--- src/rtl/ram_access_ctrl.sv ---
// ram_access_ctrl: initiator side of the bit-cell RAM interface.
// Takes one read or write request at a time over a valid/ready handshake.
// It drives the one-hot select, r_w and in strobes to the cell bank, and it
// returns exactly one response for every request it accepts.
// Optional feature macro: RAM_CTRL_WRITE_VERIFY_EN. When it is defined, every
// write gets an extra VERIFY cycle that reads the word back and compares it.
//
// Handshake: a request transfers on a rising clk edge where req_valid and
// req_ready are both 1. req_ready is 1 only while the controller is idle.
// Requests made while busy are ignored, and nothing is queued. rsp_valid is
// a single-cycle pulse with no back-pressure. rsp_rdata and rsp_err keep
// their value until the next response.
module ram_access_ctrl #(
    parameter int DATA_W = 4,
    parameter int ADDR_W = 2,
    localparam int DEPTH = 1 << ADDR_W
) (
    input  logic              clk,
    input  logic              clear,
    input  logic              req_valid,
    output logic              req_ready,
    input  logic              req_we,
    input  logic [ADDR_W-1:0] req_addr,
    input  logic [DATA_W-1:0] req_wdata,
    output logic              rsp_valid,
    output logic [DATA_W-1:0] rsp_rdata,
    output logic              rsp_err,
    output logic [DEPTH-1:0]  mem_sel,
    output logic              mem_r_w,
    output logic [DATA_W-1:0] mem_in,
    input  logic [DATA_W-1:0] mem_out,
    output logic              mem_clear,
    output logic [1:0]        state_dbg
);

    typedef enum logic [1:0] {
        ST_IDLE   = 2'd0,
        ST_ACCESS = 2'd1,
        ST_VERIFY = 2'd2,
        ST_RESP   = 2'd3
    } state_t;

    state_t             state_q;
    state_t             state_d;
    logic               accept;
    logic               we_q;
    logic [ADDR_W-1:0]  addr_q;
    logic [DATA_W-1:0]  wdata_q;
    logic [DATA_W-1:0]  cap_q;
    logic [DEPTH-1:0]   sel_onehot;

    assign req_ready  = (state_q == ST_IDLE);
    assign accept     = req_valid & req_ready;
    assign mem_clear  = clear;
    assign state_dbg  = state_q;
    assign sel_onehot = {{(DEPTH-1){1'b0}}, 1'b1} << addr_q;

    // Register the state and latch the request fields on acceptance.
    always_ff @(posedge clk or posedge clear) begin
        if (clear) begin
            state_q <= ST_IDLE;
            we_q    <= 1'b0;
            addr_q  <= '0;
            wdata_q <= '0;
        end else begin
            state_q <= state_d;
            if (accept) begin
                we_q    <= req_we;
                addr_q  <= req_addr;
                wdata_q <= req_wdata;
            end
        end
    end

    // Compute the next state. The sequence is IDLE -> ACCESS -> [VERIFY] -> RESP -> IDLE.
    always_comb begin
        state_d = state_q;
        case (state_q)
            ST_IDLE:   if (req_valid) state_d = ST_ACCESS;
`ifdef RAM_CTRL_WRITE_VERIFY_EN
            ST_ACCESS: state_d = we_q ? ST_VERIFY : ST_RESP;
`else
            ST_ACCESS: state_d = ST_RESP;
`endif
            ST_VERIFY: state_d = ST_RESP;
            ST_RESP:   state_d = ST_IDLE;
            default:   state_d = ST_IDLE;
        endcase
    end

    // Capture the cell data on the edge that ends the access or verify cycle,
    // then present it together with the one-cycle response pulse.
    always_ff @(posedge clk or posedge clear) begin
        if (clear) begin
            cap_q     <= '0;
            rsp_valid <= 1'b0;
            rsp_rdata <= '0;
        end else begin
            rsp_valid <= (state_q == ST_RESP);
            if (state_q == ST_ACCESS)
                cap_q <= we_q ? '0 : mem_out;
            else if (state_q == ST_VERIFY)
                cap_q <= mem_out;
            if (state_q == ST_RESP)
                rsp_rdata <= cap_q;
        end
    end

`ifdef RAM_CTRL_WRITE_VERIFY_EN
    logic err_q;
    logic rsp_err_q;

    assign rsp_err = rsp_err_q;

    // Compare the readback with the written data and hold the result until the next response.
    always_ff @(posedge clk or posedge clear) begin
        if (clear) begin
            err_q     <= 1'b0;
            rsp_err_q <= 1'b0;
        end else begin
            if (state_q == ST_ACCESS)
                err_q <= 1'b0;
            else if (state_q == ST_VERIFY)
                err_q <= (mem_out != wdata_q);
            if (state_q == ST_RESP)
                rsp_err_q <= err_q;
        end
    end
`else
    assign rsp_err = 1'b0;
`endif

    // Update the memory strobes on the falling edge only, so they stay steady
    // while clk is high and the gated cell clock cannot glitch.
    always_ff @(negedge clk or posedge clear) begin
        if (clear) begin
            mem_sel <= '0;
            mem_r_w <= 1'b0;
            mem_in  <= '0;
        end else begin
            case (state_q)
                ST_ACCESS: begin
                    mem_sel <= sel_onehot;
                    mem_r_w <= we_q;
                    mem_in  <= we_q ? wdata_q : '0;
                end
                ST_VERIFY: begin
                    mem_sel <= sel_onehot;
                    mem_r_w <= 1'b0;
                    mem_in  <= '0;
                end
                default: begin
                    mem_sel <= '0;
                    mem_r_w <= 1'b0;
                    mem_in  <= '0;
                end
            endcase
        end
    end

endmodule

--- config.mk ---
export PLATFORM = ihp-sg13g2
export DESIGN_NAME = ram_access_ctrl
export DESIGN_NICKNAME = d
export VERILOG_FILES = /design/src/rtl/ram_access_ctrl.sv
export SDC_FILE = /design/constraint.sdc
export NUM_CORES = 1
export LEC_CHECK = 0
export ABC_AREA = 1
export ABC_CLOCK_PERIOD_IN_PS = 1300
export BUFFER_PORTS_ARGS = -buffer_cell sg13g2_buf_4
export CAP_MARGIN = 20
export CORE_AREA = 20 20 83 86
export DETAILED_ROUTE_END_ITERATION = 10
export DIE_AREA = 0 0 103 106
export PLACE_DENSITY = 0.76
export SLEW_MARGIN = 20
export SYNTH_ARGS = -nofsm -noshare
export SYNTH_HDL_FRONTEND = slang
export SYNTH_SLANG_ARGS = --single-unit
--- constraint.sdc ---
create_clock -name clk -period 1.3 [get_ports clk]
set_clock_uncertainty 0.15 [all_clocks]
set_input_delay 0.065 -clock clk [delete_from_list [all_inputs] [get_ports clk]]
set_output_delay 0.065 -clock clk [all_outputs]
set_load 0.01 [all_outputs]
==> metrics.txt <==
buffers and inverters on the worst path=1; leakage power total=85.0 nW; min setup slack post-route=-0.148 ns; Via density=4.99; post-synth top area share=0.713; Initial Utilization=0.492; post-route setup TNS=-1.60 ns; Power Total=0.00308 W; die width=103 um; vias in the first global route=878; Mapped Area=0.00186 sq mm; Cells after Synth=90; DRT Wirelength=3.82 mm; Multi-input gate area=452 sq um; DR pass1 iterations=5; syn_nets=104; IO Count=33; Max-Cap Viols=0; Avg WL per Cell=23.4 um; port bufs=31; number of cell rows=16; Req. time, crit path=0.60 ns; P&R area growth vs syn=55.2%; startpoint types=flip-flop; Tapcell Cnt=0; failing checks=negative setup slack; R2R cell count=3; Core ar.=0.00377 sq mm; GP Congestion=0.498; unique cell type count in the Yosys netlist=16; max-fanout violation count=0; hpwl dp=2.65 mm; largest stage delay on the critical path=0.22 ns; ys flop type=dfrbpq_1; H-tree depth=2; cts bufs inserted=5; Cell Chain, Critical Path=xor2_1, inv_4, nor3_2; drt drc=0; fill cell count=154; first-pass GRT wire length=6.06 mm; synthesized area per cell=20.6 sq um; CTS Root Buffer Type=buf_2; GR Util All Layers=0.0533; dpl ws=-0.137 ns; Worst-path clk slew=0.08 ns; crit-path max FO=5; Top delay family on crit path=flip-flops; critical path's slowest cell=dfrbpq_2; CP arrival=0.75 ns; Hold Path Depth=2; global route overflow=0; number of clock sinks=27; Relative slew margins=0.908; Yosys top cell by area=dfrbpq_1; Setup crit end kind=flip-flop; Routed Antenna Nets=0; Slew @ Worst Pin=0.232 ns; HP Class=input pin to output port; final instance area=0.00288 sq mm; diodes inserted=0; sequential share of the synthesized area=0.713; final count of pins violating max slew=0; Crit path depth=3; antenna violations before repair=0; Pwr per Cell Area=1070 mW/mm^2; most frequent cell after synthesis=dfrbpq_1; CTS tree=done; FF+latch count, synth=27; final-report setup violation count=18; endpoints failing hold=0; Initial DRC Count=40; peak supply drop=0.00758 V; share of layout cells above drive strength 1=0.356; final-stage net count=176; largest cells by area after synthesis=dfrbpq_1 (71%), nand2_1 (5.1%), mux2_1 (3.9%), inv_1 (3.8%), a21oi_1 (2.4%); kind of critical path=flip-flop to flip-flop; Clock Path Buffers=2; Via Count=814; worst hold margin=0.113 ns; Yosys warning count=1; Post-synth top cells=dfrbpq_1 (27), inv_1 (13), nand2_1 (13); largest net degree at the start of global routing=9; register area=0.00134 sq mm; Clock Latency Late Sink=0.21 ns; Die H=106 um; die area=0.0109 sq mm; dpl cell area=0.00239 sq mm; RSZ-0062 raised after global routing=true; status=complete, but fails checks
[power by group]
group | internal (W) | switching, W
combinational | 0.000557 | 0.000450
clock | 0.000118 | 0.000213
sequential | 0.00161 | 0.000127
total | 0.00229 | 0.000791
[registers in the layout, indices dropped and copies added, names as in the netlist]
signal,flops
cap_q,4
mem_in,4
mem_sel,4
rsp_rdata,4
wdata_q,4
addr_q,2
state_dbg,2
mem_r_w,1
rsp_valid,1
we_q,1
[final cells by class]
cell class,count,area share
Clock buffer,7,0.0208
Clock inverter,10,0.0189
Inverter,13,0.0277
Multi-Input combinational cell,44,0.157
Sequential cell,27,0.463
Tie cell,1,0.00252
Timing Repair Buffer,61,0.310
[final timing paths]
check,startpoint,to,slack [ns]
worst max register to register,state_dbg[1],mem_sel[2],-0.15
worst min-delay path,clear,mem_clear,0.11
max in group asynchronous,clear,mem_sel[0],0.32
worst max-delay path,state_dbg[1],mem_sel[2],-0.15
min in group asynchronous,clear,state_dbg[0],0.24
worst min register to register,wdata_q[1],wdata_q[1],0.16
[worst register-to-register path: cells and delay by family (launching register included)]
family / cells / stage delay (ns)
simple gates: 1 / 0.07
buf+inv: 1 / 0.07
flops: 1 / 0.22
xor+xnor: 1 / 0.18
[metal layers]
metal / track usage / vias to the layer above / share of wire / wire length (um)
Metal5: 0 / - / 0 / 0
Metal3: 0.0658 / 16 / 0.34 / 1310
Metal4: 0 / 0 / 0.025 / 94
Metal2: 0.162 / 349 / 0.63 / 2410
Metal1: - / 449 / - / -
[metrics by stage]
stage,std cells,utilization
after floorplan,90,-
after global placement,129,0.633
after detailed placement,129,0.633
after CTS,167,0.763
after global routing,163,0.763
final,163,0.763
[cell families after synthesis]
kind of cell / after synthesis / synth area share
buffers and inverters: 18 / 0.0635
flip-flops: 27 / 0.713
other: 1 / 0.00391
AND/OR/NAND/NOR: 31 / 0.134
XOR/XNOR: 1 / 0.00782
multiplexers: 4 / 0.0391
AO/OA/AOI/OAI: 8 / 0.0391
[placed cells by master (no fill, tap or decap)]
cell,n
a21oi_1,5
buf_1,16
buf_2,6
buf_4,23
buf_8,10
dfrbpq_1,20
dfrbpq_2,7
dlygate4sd3_1,13
inv_1,20
inv_2,2
inv_4,1
mux2_1,4
nand2_1,12
nand2_2,1
nand3_1,5
nor2_1,4
nor2_2,3
nor2b_1,1
nor2b_2,1
nor3_2,4
o21ai_1,3
tielo,1
xor2_1,1
[repair_timing]
| action | CTS | global route |
|---|---|---|
| hold buffers | 13 | 0 |
| setup endpoints to repair | 18 | 23 |
| setup buffers | 9 | 1 |
| pin swaps | 1 | 1 |
| resized for setup | 16 | 8 |
| endpoints found under the hold margin | 14 | 0 |
Power figures use the tool's default switching activity.
